**src/rtl/part_buf_serializer_if.sv**
```systemverilog
// Handshake bundle between a word source, the part serializer and a part sink.
// The slave modport is the serializer's view; master is the surrounding environment.
interface part_buf_serializer_if #(
    parameter int DATA_W    = 32,
    parameter int NUM_PARTS = 4
);
    localparam int NP_SAFE = (NUM_PARTS < 1) ? 1 : NUM_PARTS;
    localparam int PART_W  = DATA_W / NP_SAFE;
    localparam int IDX_W   = (NP_SAFE > 1) ? $clog2(NP_SAFE) : 1;

    logic              in_valid;
    logic              in_ready;
    logic [DATA_W-1:0] in_data;
    logic              out_valid;
    logic              out_ready;
    logic [PART_W-1:0] out_data;
    logic [IDX_W-1:0]  out_idx;
    logic              out_last;
    logic [15:0]       word_count;

    modport slave (
        input  in_valid, in_data, out_ready,
        output in_ready, out_valid, out_data, out_idx, out_last, word_count
    );

    modport master (
        output in_valid, in_data, out_ready,
        input  in_ready, out_valid, out_data, out_idx, out_last, word_count
    );
endinterface

```
**src/rtl/part_buf_serializer.sv**
```systemverilog
// Splits each accepted DATA_W word into NUM_PARTS parts of PART_W bits and emits them
// one per output handshake, reloading back-to-back on the final part.
module part_buf_serializer #(
    parameter int DATA_W    = 32,
    parameter int NUM_PARTS = 4,
    parameter int MSB_FIRST = 0
) (
    input logic                  clk,
    input logic                  rst_n,
    part_buf_serializer_if.slave bus
);
    localparam int NP_SAFE = (NUM_PARTS < 1) ? 1 : NUM_PARTS;
    localparam int PART_W  = DATA_W / NP_SAFE;
    localparam int IDX_W   = (NP_SAFE > 1) ? $clog2(NP_SAFE) : 1;
    localparam logic [IDX_W-1:0] LAST_IDX = IDX_W'(NP_SAFE - 1);

    generate
        if (NUM_PARTS < 1) begin : g_bad_parts
            $error("part_buf_serializer: NUM_PARTS must be at least 1");
        end else if (DATA_W % NUM_PARTS != 0) begin : g_bad_width
            $error("part_buf_serializer: DATA_W must be a multiple of NUM_PARTS");
        end
    endgenerate

    typedef enum logic {
        IDLE = 1'b0,
        SEND = 1'b1
    } state_t;

    state_t            state_reg;
    logic [DATA_W-1:0] shift_reg;
    logic [DATA_W-1:0] shift_next;
    logic [IDX_W-1:0]  idx_reg;
    logic [IDX_W-1:0]  idx_next;
    logic              last_reg;
    logic              valid_reg;
    logic [15:0]       count_reg;
    logic              out_fire;
    logic              in_fire;

    // The outgoing part always sits at the edge the word shifts toward.
    generate
        if (MSB_FIRST != 0) begin : g_msb_first
            assign bus.out_data = shift_reg[DATA_W-1 -: PART_W];
            assign shift_next   = shift_reg << PART_W;
        end else begin : g_lsb_first
            assign bus.out_data = shift_reg[PART_W-1:0];
            assign shift_next   = shift_reg >> PART_W;
        end
    endgenerate

    assign out_fire     = valid_reg && bus.out_ready;
    assign bus.in_ready = (state_reg == IDLE) || (out_fire && last_reg);
    assign in_fire      = bus.in_valid && bus.in_ready;
    assign idx_next     = idx_reg + IDX_W'(1);

    always_ff @(posedge clk or negedge rst_n) begin
        if (!rst_n) begin
            state_reg <= IDLE;
            shift_reg <= '0;
            idx_reg   <= '0;
            last_reg  <= 1'b0;
            valid_reg <= 1'b0;
            count_reg <= '0;
        end else begin
            case (state_reg)
                IDLE: begin
                    if (in_fire) begin
                        state_reg <= SEND;
                        shift_reg <= bus.in_data;
                        idx_reg   <= '0;
                        last_reg  <= (NP_SAFE == 1);
                        valid_reg <= 1'b1;
                    end
                end
                SEND: begin
                    if (out_fire) begin
                        if (last_reg) begin
                            count_reg <= count_reg + 16'd1;
                            // A word offered alongside the final part loads with no bubble.
                            if (in_fire) begin
                                shift_reg <= bus.in_data;
                                idx_reg   <= '0;
                                last_reg  <= (NP_SAFE == 1);
                            end else begin
                                state_reg <= IDLE;
                                idx_reg   <= '0;
                                last_reg  <= 1'b0;
                                valid_reg <= 1'b0;
                            end
                        end else begin
                            shift_reg <= shift_next;
                            idx_reg   <= idx_next;
                            last_reg  <= (idx_next == LAST_IDX);
                        end
                    end
                end
                default: begin
                    state_reg <= IDLE;
                    valid_reg <= 1'b0;
                end
            endcase
        end
    end

    assign bus.out_valid  = valid_reg;
    assign bus.out_idx    = idx_reg;
    assign bus.out_last   = last_reg;
    assign bus.word_count = count_reg;
endmodule
```
**src/flat_wrapper.sv**
```systemverilog
// flat-port wrapper written by rule: the top's interface ports become plain ports
module part_buf_serializer_flat 
#(
    parameter int DATA_W    = 32,
    parameter int NUM_PARTS = 4,
    parameter int MSB_FIRST = 0
)
  (clk, rst_n, bus_in_valid, bus_in_data, bus_out_ready, bus_in_ready, bus_out_valid, bus_out_data, bus_out_idx, bus_out_last, bus_word_count);
  part_buf_serializer_if #(.DATA_W(DATA_W), .NUM_PARTS(NUM_PARTS)) bus_i ();
  input logic clk;
  input logic rst_n;
  input wire logic [$bits(bus_i.in_valid)-1:0] bus_in_valid;
  input wire logic [$bits(bus_i.in_data)-1:0] bus_in_data;
  input wire logic [$bits(bus_i.out_ready)-1:0] bus_out_ready;
  output wire logic [$bits(bus_i.in_ready)-1:0] bus_in_ready;
  output wire logic [$bits(bus_i.out_valid)-1:0] bus_out_valid;
  output wire logic [$bits(bus_i.out_data)-1:0] bus_out_data;
  output wire logic [$bits(bus_i.out_idx)-1:0] bus_out_idx;
  output wire logic [$bits(bus_i.out_last)-1:0] bus_out_last;
  output wire logic [$bits(bus_i.word_count)-1:0] bus_word_count;
  assign bus_i.in_valid = bus_in_valid;
  assign bus_i.in_data = bus_in_data;
  assign bus_i.out_ready = bus_out_ready;
  assign bus_in_ready = bus_i.in_ready;
  assign bus_out_valid = bus_i.out_valid;
  assign bus_out_data = bus_i.out_data;
  assign bus_out_idx = bus_i.out_idx;
  assign bus_out_last = bus_i.out_last;
  assign bus_word_count = bus_i.word_count;
  part_buf_serializer #(.DATA_W(DATA_W), .NUM_PARTS(NUM_PARTS), .MSB_FIRST(MSB_FIRST)) u_core (.clk(clk), .rst_n(rst_n), .bus(bus_i));
endmodule
```
**config.mk**
```make
export PLATFORM = asap7
export DESIGN_NAME = part_buf_serializer_flat
export DESIGN_NICKNAME = d
export VERILOG_FILES = /design/src/rtl/part_buf_serializer_if.sv /design/src/rtl/part_buf_serializer.sv /design/src/flat_wrapper.sv
export SDC_FILE = /design/constraint.sdc
export NUM_CORES = 1
export LEC_CHECK = 0
export BUFFER_PORTS_ARGS = -buffer_cell BUFx2_ASAP7_75t_R
export CORE_ASPECT_RATIO = 2
export CORE_MARGIN = 2
export CORE_UTILIZATION = 59
export CORNER = BC
export CTS_CLUSTER_DIAMETER = 15
export DETAILED_ROUTE_END_ITERATION = 8
export GPL_ROUTABILITY_DRIVEN = 0
export PLACE_DENSITY = 0.88
export SLEW_MARGIN = 20
export SYNTH_ARGS = -nofsm -noshare
export SYNTH_HDL_FRONTEND = slang
export SYNTH_SLANG_ARGS = --single-unit
```
**constraint.sdc**
```tcl
# times in ps, capacitances in fF
create_clock -name clk -period 360 [get_ports clk]
set_input_delay 36 -clock clk [delete_from_list [all_inputs] [get_ports clk]]
set_output_delay 36 -clock clk [all_outputs]
set_load 0.5 [all_outputs]
```
==> reports/qor.txt, run 1 <==
YS warnings = 1
Finished Cell Area = 46.4 µm²
Crit. End Element = output port
FMAX = 4190 MHz
Post-Syn Area = 38.0 µm²
Area growth, synth to finish = 22.2%
pin count of the biggest net entering global routing = 54
Final Hold Vio Count = 0
core area = 62.2 µm²
DR vias = 2752
setup violators final = 0
width of the chip = 9.67 µm
Routed WL per cell = 1.79 µm
Cell Area, Placed = 45.7 µm²
library cells used by synthesis = 25
1st-iter DRT viols = 93
fillers = 333
clock skew = 2.62 ps
Simple-Gate Fraction of Synth Area = 0.0794
die height = 15.3 µm
relative slew slack = 0.450
status = completed
DPL Wire Length = 573 µm
Via density = 6.40
CP dominant cell by count = INVx1
post-CTS sizing = 0
Root Buffer = BUFx4
leakage = 19.8 nW
CTS Buf Count = 5
final worst slack = 122 ps
IO Pins = 65
clock-pin slew on the worst setup and hold paths = 22 ps
sequential-to-total area share from yosys stat = 0.529
syn avg cell area = 0.154 µm²
GR Overflow Total = 0
HP Class = input port to flop
adder-cell share of the synthesized area = 0
Synth area leaders = DFFASRHQNx1 (53%), AO32x1 (9.8%), AO22x1 (8.3%), INVx1 (6.3%), BUFx2 (4.4%)
Clock Latency Late Sink = 44 ps
CTS hold repair buffers = 0
M2 WL = 233 µm
first-pass GRT wire length = 1240 µm
post-synth top area share = 0.529
Die ar. = 148 µm²
worst endpoint data arrival time = 203 ps
crit start category = flop
XOR/XNOR share of the synthesized area = 0.0618
M4 WL = 97 µm
minimum clock period = 238 ps
largest family of logic cells by synthesized area = compound AO/OA/AOI/OAI gates
Max FO, Critical Path = 34
CTS tree = built
compound-cell area share of the yosys netlist = 0.215
WS Path Type = flop to output port
Worst Tran Pin Value = 176 ps
final WL = 770 µm
vias in the first global route = 2610
IO Port Bufs = 64
max reg flops = 32
clock sinks = 53
Post-route DRC = 0
most frequent cells in the layout = BUFx2 (65), INVx1 (55), DFFASRHQNx1 (53), TIEHIx1 (53), AO32x1 (32)
Power per Cell Area = 6480 nW/µm²
dominant cell type by area after synthesis = DFFASRHQNx1
Max Cap Viol = 0
Yosys reg bits = 53
CP Cell Sequence = INVx1 > AO21x1 > BUFx3 > INVx1 > NOR2x1 > BUFx2
H-Tree Depth = 2
Initial Utilization = 0.611
worst path required time = 324 ps
RSZ-0062 raised after global routing = false
share of layout cells above drive strength 1 = 0.267
gr usage total = 0.0644
Nets = 384
Cells after Synth = 247
max-slew violation count = 0
Place WS = 133 ps
delay of the slowest critical-path stage = 52 ps
CP max-delay cell = DFFASRHQNx1
ANT nets after route = 0
clock buffer depth = 2
row count = 41
setup TNS = 0 ps
peak supply drop = 6.28 mV
Final Cycle Share = 0.662
M3 WL post-DR = 390 µm
DR pass1 iterations = 4
commonest non-fill, non-tap cell in the layout = BUFx2
post-CTS setup buffers = 0
n_diodes = 0
[area by class of cell]
cell class	instances	area, µm²	share of cell area
Clock buffer	7	0.758	0.0163
Tie cell	53	2.32	0.0499
Tap cell	82	2.39	0.0515
Timing Repair Buffer	67	4.93	0.106
Sequential cell	53	20.1	0.433
Inverter	55	2.41	0.0518
Multi-Input combinational cell	113	13.5	0.292
[critical path, delay by kind of cell (launching register included)]
family	cells	cell delay [ps]
buffers and inverters	4	77
AND/OR/NAND/NOR	1	9
flip-flops	1	52
AO/OA/AOI/OAI	1	19
[per-layer routing]
layer | share of wire | vias to the layer above | track usage
M1 | - | 988 | -
M2 | 0.30 | 1484 | 0.124
M3 | 0.51 | 231 | 0.135
M4 | 0.13 | 47 | 0.0270
M5 | 0.062 | 2 | 0.0271
M6 | 0 | 0 | 0
M7 | 0 | - | 0
[final timing paths]
| kind | startpoint | end | slack [ps] | cells after the start |
|---|---|---|---|---|
| max | u_core.bus.out_valid | bus_in_ready | 122 | 6 |
| min | bus_in_data[28] | u_core.shift_reg[28] | 3 | 2 |
| max reg2reg | u_core.state_reg | u_core.shift_reg[4] | 124 | 5 |
| min reg2reg | u_core.bus.word_count[15] | u_core.bus.word_count[15] | 43 | 2 |
| max in group asynchronous | rst_n | u_core.shift_reg[19] | 303 | 1 |
| min in group asynchronous | rst_n | u_core.bus.word_count[13] | 21 | 1 |
[logic make-up (layout without fill, tap and decap cells)]
kind of cell | count (synthesis) | after routing
xor gates and xnor gates | 14 | 14
DFF | 53 | 53
AOI/OAI and AO/OA | 68 | 68
and+or+nand+nor | 31 | 31
buffers and inverters | 80 | 129
other | 1 | 53
[cells in the mapped netlist]
master and instances:
INVx1 55, DFFASRHQNx1 53, AO32x1 32, AO22x1 24, BUFx2 23, OR4x1 8, XNOR2x1 7, XNOR2x2 7
AO21x1 6, AND2x2 4, OR3x1 4, OR5x1 4, NOR2x1 3, OAI21x1 3, OR2x2 3, OA21x2 2
AND3x1 1, AND4x1 1, BUFx3 1, BUFx6f 1, NAND2x1 1, OA31x2 1, OR3x2 1, OR3x4 1
TIEHIx1 1
[through the flow]
| step | total power (W) | util | hold slack (ps) | std cells |
|---|---|---|---|---|
| final | 0.000301 | 0.747 | 2.95 | 430 |
| after global routing | 0.000310 | 0.747 | 1.24 | 430 |
| after CTS | 0.000301 | 0.747 | 3.75 | 430 |
| after detailed placement | 0.000189 | 0.735 | 43.7 | 423 |
| after global placement | 0.000189 | 0.735 | 41.7 | 423 |
| after floorplan | 0.000171 | - | 19.1 | 299 |
[power breakdown]
group	leakage, nW	internal, W	switching [W]	total (W)
Sequential	5.63	0.000141	0.00000334	0.000144
Combinational	13.6	0.0000182	0.0000225	0.0000408
Clock	0.576	0.0000496	0.0000662	0.000116
No activity file was read; power rests on OpenSTA's default activity.
==> inputs of run 2 (changes only) <==
--- a/config.mk
+++ b/config.mk
@@ -8,12 +8,12 @@
 export BUFFER_PORTS_ARGS = -buffer_cell BUFx2_ASAP7_75t_R
 export CORE_ASPECT_RATIO = 2
 export CORE_MARGIN = 2
-export CORE_UTILIZATION = 59
+export CORE_UTILIZATION = 50
 export CORNER = BC
 export CTS_CLUSTER_DIAMETER = 15
 export DETAILED_ROUTE_END_ITERATION = 8
 export GPL_ROUTABILITY_DRIVEN = 0
-export PLACE_DENSITY = 0.88
+export PLACE_DENSITY = 0.8
 export SLEW_MARGIN = 20
 export SYNTH_ARGS = -nofsm -noshare
 export SYNTH_HDL_FRONTEND = slang
==> constraint.sdc (replaced) <==
# times in ps, capacitances in fF
create_clock -name clk -period 210 [get_ports clk]
set_input_delay 21 -clock clk [delete_from_list [all_inputs] [get_ports clk]]
set_output_delay 21 -clock clk [all_outputs]
set_load 0.5 [all_outputs]
==> reports/qor.txt, run 2 (synthesized netlist as in run 1, its figures left out) <==
RSZ-0062 raised after global routing = false
DR pass1 iterations = 2 (-2)
M4 WL = 86 µm (-11%)
Initial Utilization = 0.512 (-0.0987)
HP Class = input port to flop
setup TNS = 0 ps (unchanged)
CTS tree = built
delay-heaviest family, CP = flip-flops
DR vias = 2861 (+4.0%)
gr usage total = 0.0588 (-0.00559)
Routed WL per cell = 1.69 µm (-5.7%)
Place WS = 6.81 ps (-126 ps)
FMAX = 5010 MHz
share of layout cells above drive strength 1 = 0.347 (+0.0798)
post-CTS setup buffers = 0 (unchanged)
DPL Wire Length = 571 µm (-0.37%)
IO Port Bufs = 64 (unchanged)
WS Path Type = flop to output port
delay of the slowest critical-path stage = 52 ps (about the same)
relative slew slack = 0.596 (+0.146)
pin count of the biggest net entering global routing = 54 (unchanged)
Root Buffer = BUFx4
worst path required time = 189 ps (-135 ps)
Max FO, Critical Path = 6 (-82%)
final WL = 809 µm (+5.1%)
peak supply drop = 3.42 mV (-45%)
Final Cycle Share = 0.951
Layout Utilization = 0.674 (-0.0728)
width of the chip = 10.2 µm (+5.1%)
crit path buf inv count = 3 (-1)
commonest non-fill, non-tap cell in the layout = BUFx2
GR Overflow Total = 0 (unchanged)
Clock Latency Late Sink = 44 ps (about the same)
M3 WL post-DR = 412 µm (+5.6%)
M2 WL = 264 µm (+13%)
Cell Area, Placed = 46.2 µm² (+1.1%)
leakage = 22.1 nW (+12%)
CP Depth = 5 (-1)
Max Cap Viol = 0 (unchanged)
clock sinks = 53 (unchanged)
max reg flops = 32 (unchanged)
Nets = 424 (+10%)
Die ar. = 166 µm² (+12%)
Via density = 5.97 (-6.7%)
hold depth = 3 (+1)
setup violators final = 0 (unchanged)
first-pass GRT wire length = 1270 µm (+2.2%)
IO Pins = 65 (unchanged)
final worst slack = 10.3 ps (-111 ps)
minimum clock period = 200 ps
most frequent cells in the layout = BUFx2 (101), INVx1 (55), DFFASRHQNx1 (53), TIEHIx1 (53), AO32x1 (32)
max-slew violation count = 0 (unchanged)
Worst Tran Pin Value = 129 ps (-46.8 ps)
Finished Cell Area = 50.0 µm² (+7.6%)
clock-pin slew on the worst setup and hold paths = 21 ps (about the same)
status = completed
CTS Buf Count = 5 (unchanged)
worst endpoint data arrival time = 179 ps (-24 ps)
Post-route DRC = 0 (unchanged)
1st-iter DRT viols = 87 (-6.5%)
die height = 16.3 µm (+6.4%)
Power per Cell Area = 11700 nW/µm² (+80%)
Crit. End Element = output port
Final Hold Vio Count = 0 (unchanged)
vias in the first global route = 2638 (+1.1%)
clock skew = 2.49 ps (-0.127 ps)
CP Cell Sequence = BUFx3 > AO21x1 > INVx1 > NOR2x1 > BUFx2
row count = 45 (+9.8%)
core area = 74.1 µm² (+19%)
Tot Pwr = 0.000584 W (+94%)
CP max-delay cell = DFFASRHQNx1
ANT nets after route = 0 (unchanged)
n_diodes = 0 (unchanged)
Area growth, synth to finish = 31.5%
worst-case reg-to-reg path depth = 4 (-1)
clock buffer depth = 2 (unchanged)
crit start category = flop
H-Tree Depth = 2 (unchanged)
run 2: cell types whose count changed in the layout (fill, tap and decap cells not counted):
cell | previous run | this run
OR5x2 | 0 | 1
BUFx8 | 1 | 2
BUFx2 | 65 | 101
BUFx3 | 3 | 6
OR5x1 | 4 | 3
BUFx12 | 0 | 1
run 2: cell type report:
cell class | count | area, µm²
clock buffer | 8 | 1.09
fill | 378 | 24.2
timing repair buffer | 107 | 7.89
tap | 90 | 2.62
tie | 53 | 2.32
multi-input combinational | 113 | 13.6
inverter | 55 | 2.41
sequential | 53 | 20.1
run 2: repair_timing:
item | CTS | global route
hold buffers | 34 | 3
endpoints found under the hold margin | 34 | 3
gates resized for setup | 0 | 1
setup endpoints to repair | 0 | 1
run 2: path summary, 6_finish.rpt:
kind | start | endpoint | slack, ps
setup / recovery | u_core.state_reg | bus_in_ready | 10
hold / removal | bus_in_data[30] | u_core.shift_reg[30] | 1
setup reg to reg | u_core.bus.word_count[1] | u_core.bus.word_count[4] | 11
hold reg to reg | u_core.bus.word_count[15] | u_core.bus.word_count[15] | 42
max in group asynchronous | rst_n | u_core.shift_reg[26] | 179
min in group asynchronous | rst_n | u_core.bus.word_count[13] | 1
run 2: report_power, final:
part / switching, W / internal [W]
combinational: 0.0000423 / 0.0000431
sequential: 0.00000625 / 0.000241
clock: 0.000119 / 0.000132
run 2: worst register-to-register path: cells and delay by family, from the launching register on:
family,cells,stage delay (ps)
flip-flops,1,50
AND/OR/NAND/NOR,3,116
XOR/XNOR,1,22
run 2: routing by layer:
metal,global-route usage,vias up,share of wire
M1,-,1072,-
M2,0.117,1558,0.33
M3,0.122,188,0.51
M4,0.0232,43,0.11
M5,0.0241,0,0.056
M6,0,0,0
M7,0,-,0
run 2: stage by stage:
stage | cells | hold slack (ps)
4_1_cts | 476 | 0.0142
3_3_place_gp | 434 | 37.2
2_1_floorplan | 299 | 4.10
3_5_place_dp | 434 | 37.3
5_1_grt | 479 | 0.0138
6_report | 479 | 1.03
==> inputs of run 3 (changes only) <==
--- a/config.mk
+++ b/config.mk
@@ -5,10 +5,11 @@
 export SDC_FILE = /design/constraint.sdc
 export NUM_CORES = 1
 export LEC_CHECK = 0
-export BUFFER_PORTS_ARGS = -buffer_cell BUFx2_ASAP7_75t_R
+export ABC_AREA = 1
+export BUFFER_PORTS_ARGS = -buffer_cell BUFx4_ASAP7_75t_R
 export CORE_ASPECT_RATIO = 2
 export CORE_MARGIN = 2
-export CORE_UTILIZATION = 50
+export CORE_UTILIZATION = 51
 export CORNER = BC
 export CTS_CLUSTER_DIAMETER = 15
 export DETAILED_ROUTE_END_ITERATION = 8
==> reports/qor.txt, run 3 <==
max-slew violation count = 0 (unchanged)
relative slew slack = 0.618 (+0.0216)
DR pass1 iterations = 4 (+2)
CP Cell Sequence = INVx5 > NOR2x2 > BUFx6f > NOR2x2 > BUFx4
dominant cell type by area after synthesis = DFFASRHQNx1
gr usage total = 0.0603 (+0.00151)
Root Buffer = BUFx4
sequential-to-total area share from yosys stat = 0.459 (-0.0698)
final WL = 868 µm (+7.3%)
commonest non-fill, non-tap cell in the layout = BUFx4
Worst Tran Pin Value = 122 ps (-6.93 ps)
width of the chip = 10.6 µm (+3.8%)
asr flop ratio synth = 1.00 (unchanged)
Hold Startpoint = bus_in_valid
library cells used by synthesis = 33 (+32%)
share of layout cells above drive strength 1 = 0.331 (-0.0160)
Nets = 473 (+12%)
post-synth top area share = 0.459 (-0.0698)
CP dominant cell by count = NOR2x2
leakage = 28.9 nW (+31%)
worst endpoint data arrival time = 185 ps (+6 ps)
max reg flops = 32 (unchanged)
HP Class = input port to flop
clock buffer depth = 2 (unchanged)
crit path buf inv count = 3 (unchanged)
top cells by count, synth = INVx1 (63), DFFASRHQNx1 (53), AO21x1 (49)
Post-route DRC = 0 (unchanged)
Via density = 5.68 (-4.9%)
1st-iter DRT viols = 106 (+22%)
clock sinks = 53 (unchanged)
clock skew = 4.33 ps (+1.83 ps)
core area = 82.2 µm² (+11%)
vias in the first global route = 2975 (+13%)
GR Overflow Total = 0 (unchanged)
syn avg cell area = 0.139 µm² (-9.7%)
CP max-delay cell = DFFASRHQNx1
first-pass GRT wire length = 1450 µm (+14%)
Final Cycle Share = 0.981 (+0.0297)
Initial Utilization = 0.532 (+0.0198)
worst path required time = 189 ps (about the same)
IO Pins = 65 (unchanged)
reg2reg end = u_core.shift_reg[18]
Routed WL per cell = 1.63 µm (-3.4%)
setup violators final = 0 (unchanged)
H-Tree Depth = 2 (unchanged)
YS warnings = 1 (unchanged)
die height = 17.1 µm (+4.7%)
Post-Syn Area = 43.8 µm² (+15%)
most common cell in the netlist = INVx1
worst reg2reg startpoint = u_core.state_reg
hold depth = 2 (-1)
RSZ-0062 raised after global routing = false
crit start category = flop
worst hold slack = 1.16 ps (+0.131 ps)
Reg2Reg Setup Slack = 5 ps (-6 ps)
clock-pin slew on the worst setup and hold paths = 24 ps (+4 ps)
worst-case reg-to-reg path depth = 7 (+3)
Die ar. = 180 µm² (+8.7%)
Post-synth top flop = DFFASRHQNx1
ANT nets after route = 0 (unchanged)
Max FO, Critical Path = 27 (+21)
pin count of the biggest net entering global routing = 54 (unchanged)
DPL Wire Length = 680 µm (+19%)
Cells after Synth = 315 (+28%)
Final Hold Vio Count = 0 (unchanged)
Hold EP = u_core.shift_reg[24]
Yosys reg bits = 53 (unchanged)
most frequent cells in the layout = BUFx4 (69), INVx1 (63), DFFASRHQNx1 (53), TIEHIx1 (53), AO21x1 (49)
row count = 47 (+4.4%)
Synth area leaders = DFFASRHQNx1 (46%), AO21x1 (9.8%), AOI22x1 (7.3%), INVx1 (6.3%), XOR2x2 (2.9%)
Max Cap Viol = 0 (unchanged)
CTS Buf Count = 5 (unchanged)
peak supply drop = 6.92 mV (+100%)
Clock Latency Late Sink = 46 ps (+2 ps)
Power per Cell Area = 25100 nW/µm² (+110%)
FMAX = 4860 MHz (-3.0%)
IO Port Bufs = 64 (unchanged)
Crit. End Element = output port
status = completed
CTS tree = built
WS Path Type = flop to output port
setup TNS = 0 ps (unchanged)
n_diodes = 0 (unchanged)
Area growth, synth to finish = 27.9%
delay of the slowest critical-path stage = 53 ps (about the same)
minimum clock period = 206 ps (+6.24 ps)
delay-heaviest family, CP = flip-flops
DR vias = 3021 (+5.6%)
==> run 3: kinds of logic (layout without fill, tap and decap cells) <==
group | after synthesis | after routing | share of synthesized area
compound gates | 95 | 95 | 0.235
xor+xnor | 9 | 9 | 0.0333
buf+inv | 92 | 163 | 0.120
flops | 53 | 53 | 0.459
other cells | 1 | 53 | 0.000999
simple gates | 65 | 65 | 0.152
==> run 3: power by group <==
group	internal [W]	switching (W)	leakage, nW
clock network	0.0000698	0.000124	0.554
registers	0.000466	0.0000928	5.76
logic	0.000333	0.000316	22.6
==> run 3: metrics by stage <==
step                setup slack (ps)  cell area [µm²]   util  cells  power (W)
floorplan                       32.5             46.0      -    367    0.00107
global placement                15.9             54.2  0.659    511    0.00120
CTS                             7.56             55.9  0.680    531    0.00141
detailed placement              14.3             54.2  0.659    511    0.00121
finish                          4.03             56.0  0.681    532    0.00140
global route                   0.237             56.0  0.681    532    0.00146
==> run 3: final cells by class <==
class                      count  area [µm²]
timing repair buffer          84        8.31
clock buffer                   6       0.583
clock inverter                 2       0.175
inverter                      71        3.30
sequential                    53        20.1
tap                           94        2.74
tie                           53        2.32
multi-input combinational    169        18.5
fill                         442        26.3
==> run 3: worst reg2reg max path: cells and delay by family, from the launching register on <==
family | cells | stage delay (ps)
AOI/OAI and AO/OA | 3 | 61
and+or+nand+nor | 1 | 19
DFF | 1 | 52
buffers and inverters | 3 | 59
==> run 3: worst max path at each step <==
stage | end | slack [ps] | cells after the start | from
5_1_grt | bus_in_ready | 0.2 | 5 | u_core.bus.out_last
4_1_cts | u_core.bus.word_count[14] | 8 | 6 | u_core.state_reg
3_5_place_dp | u_core.bus.word_count[14] | 14 | 5 | u_core.state_reg
3_3_place_gp | u_core.bus.word_count[14] | 16 | 5 | u_core.state_reg
6_report | bus_in_ready | 4 | 5 | u_core.bus.out_last
2_1_floorplan | u_core.bus.word_count[14] | 33 | 6 | u_core.state_reg
==> run 3: timing repair <==
action | CTS | global route
endpoints found under the hold margin | 61 | 4
setup buffers | 3 | 0
pin swaps | 1 | 0
gates resized for setup | 1 | 1
hold buffers | 9 | 1
setup endpoints to repair | 1 | 1
==> run 3: per-layer routing <==
layer	wire length, µm	track usage	vias up
M5	30	0.0187	0
M4	81	0.0278	30
M6	0	0	0
M2	290	0.115	1653
M1	-	-	1193
M7	0	0	-
M3	464	0.130	145
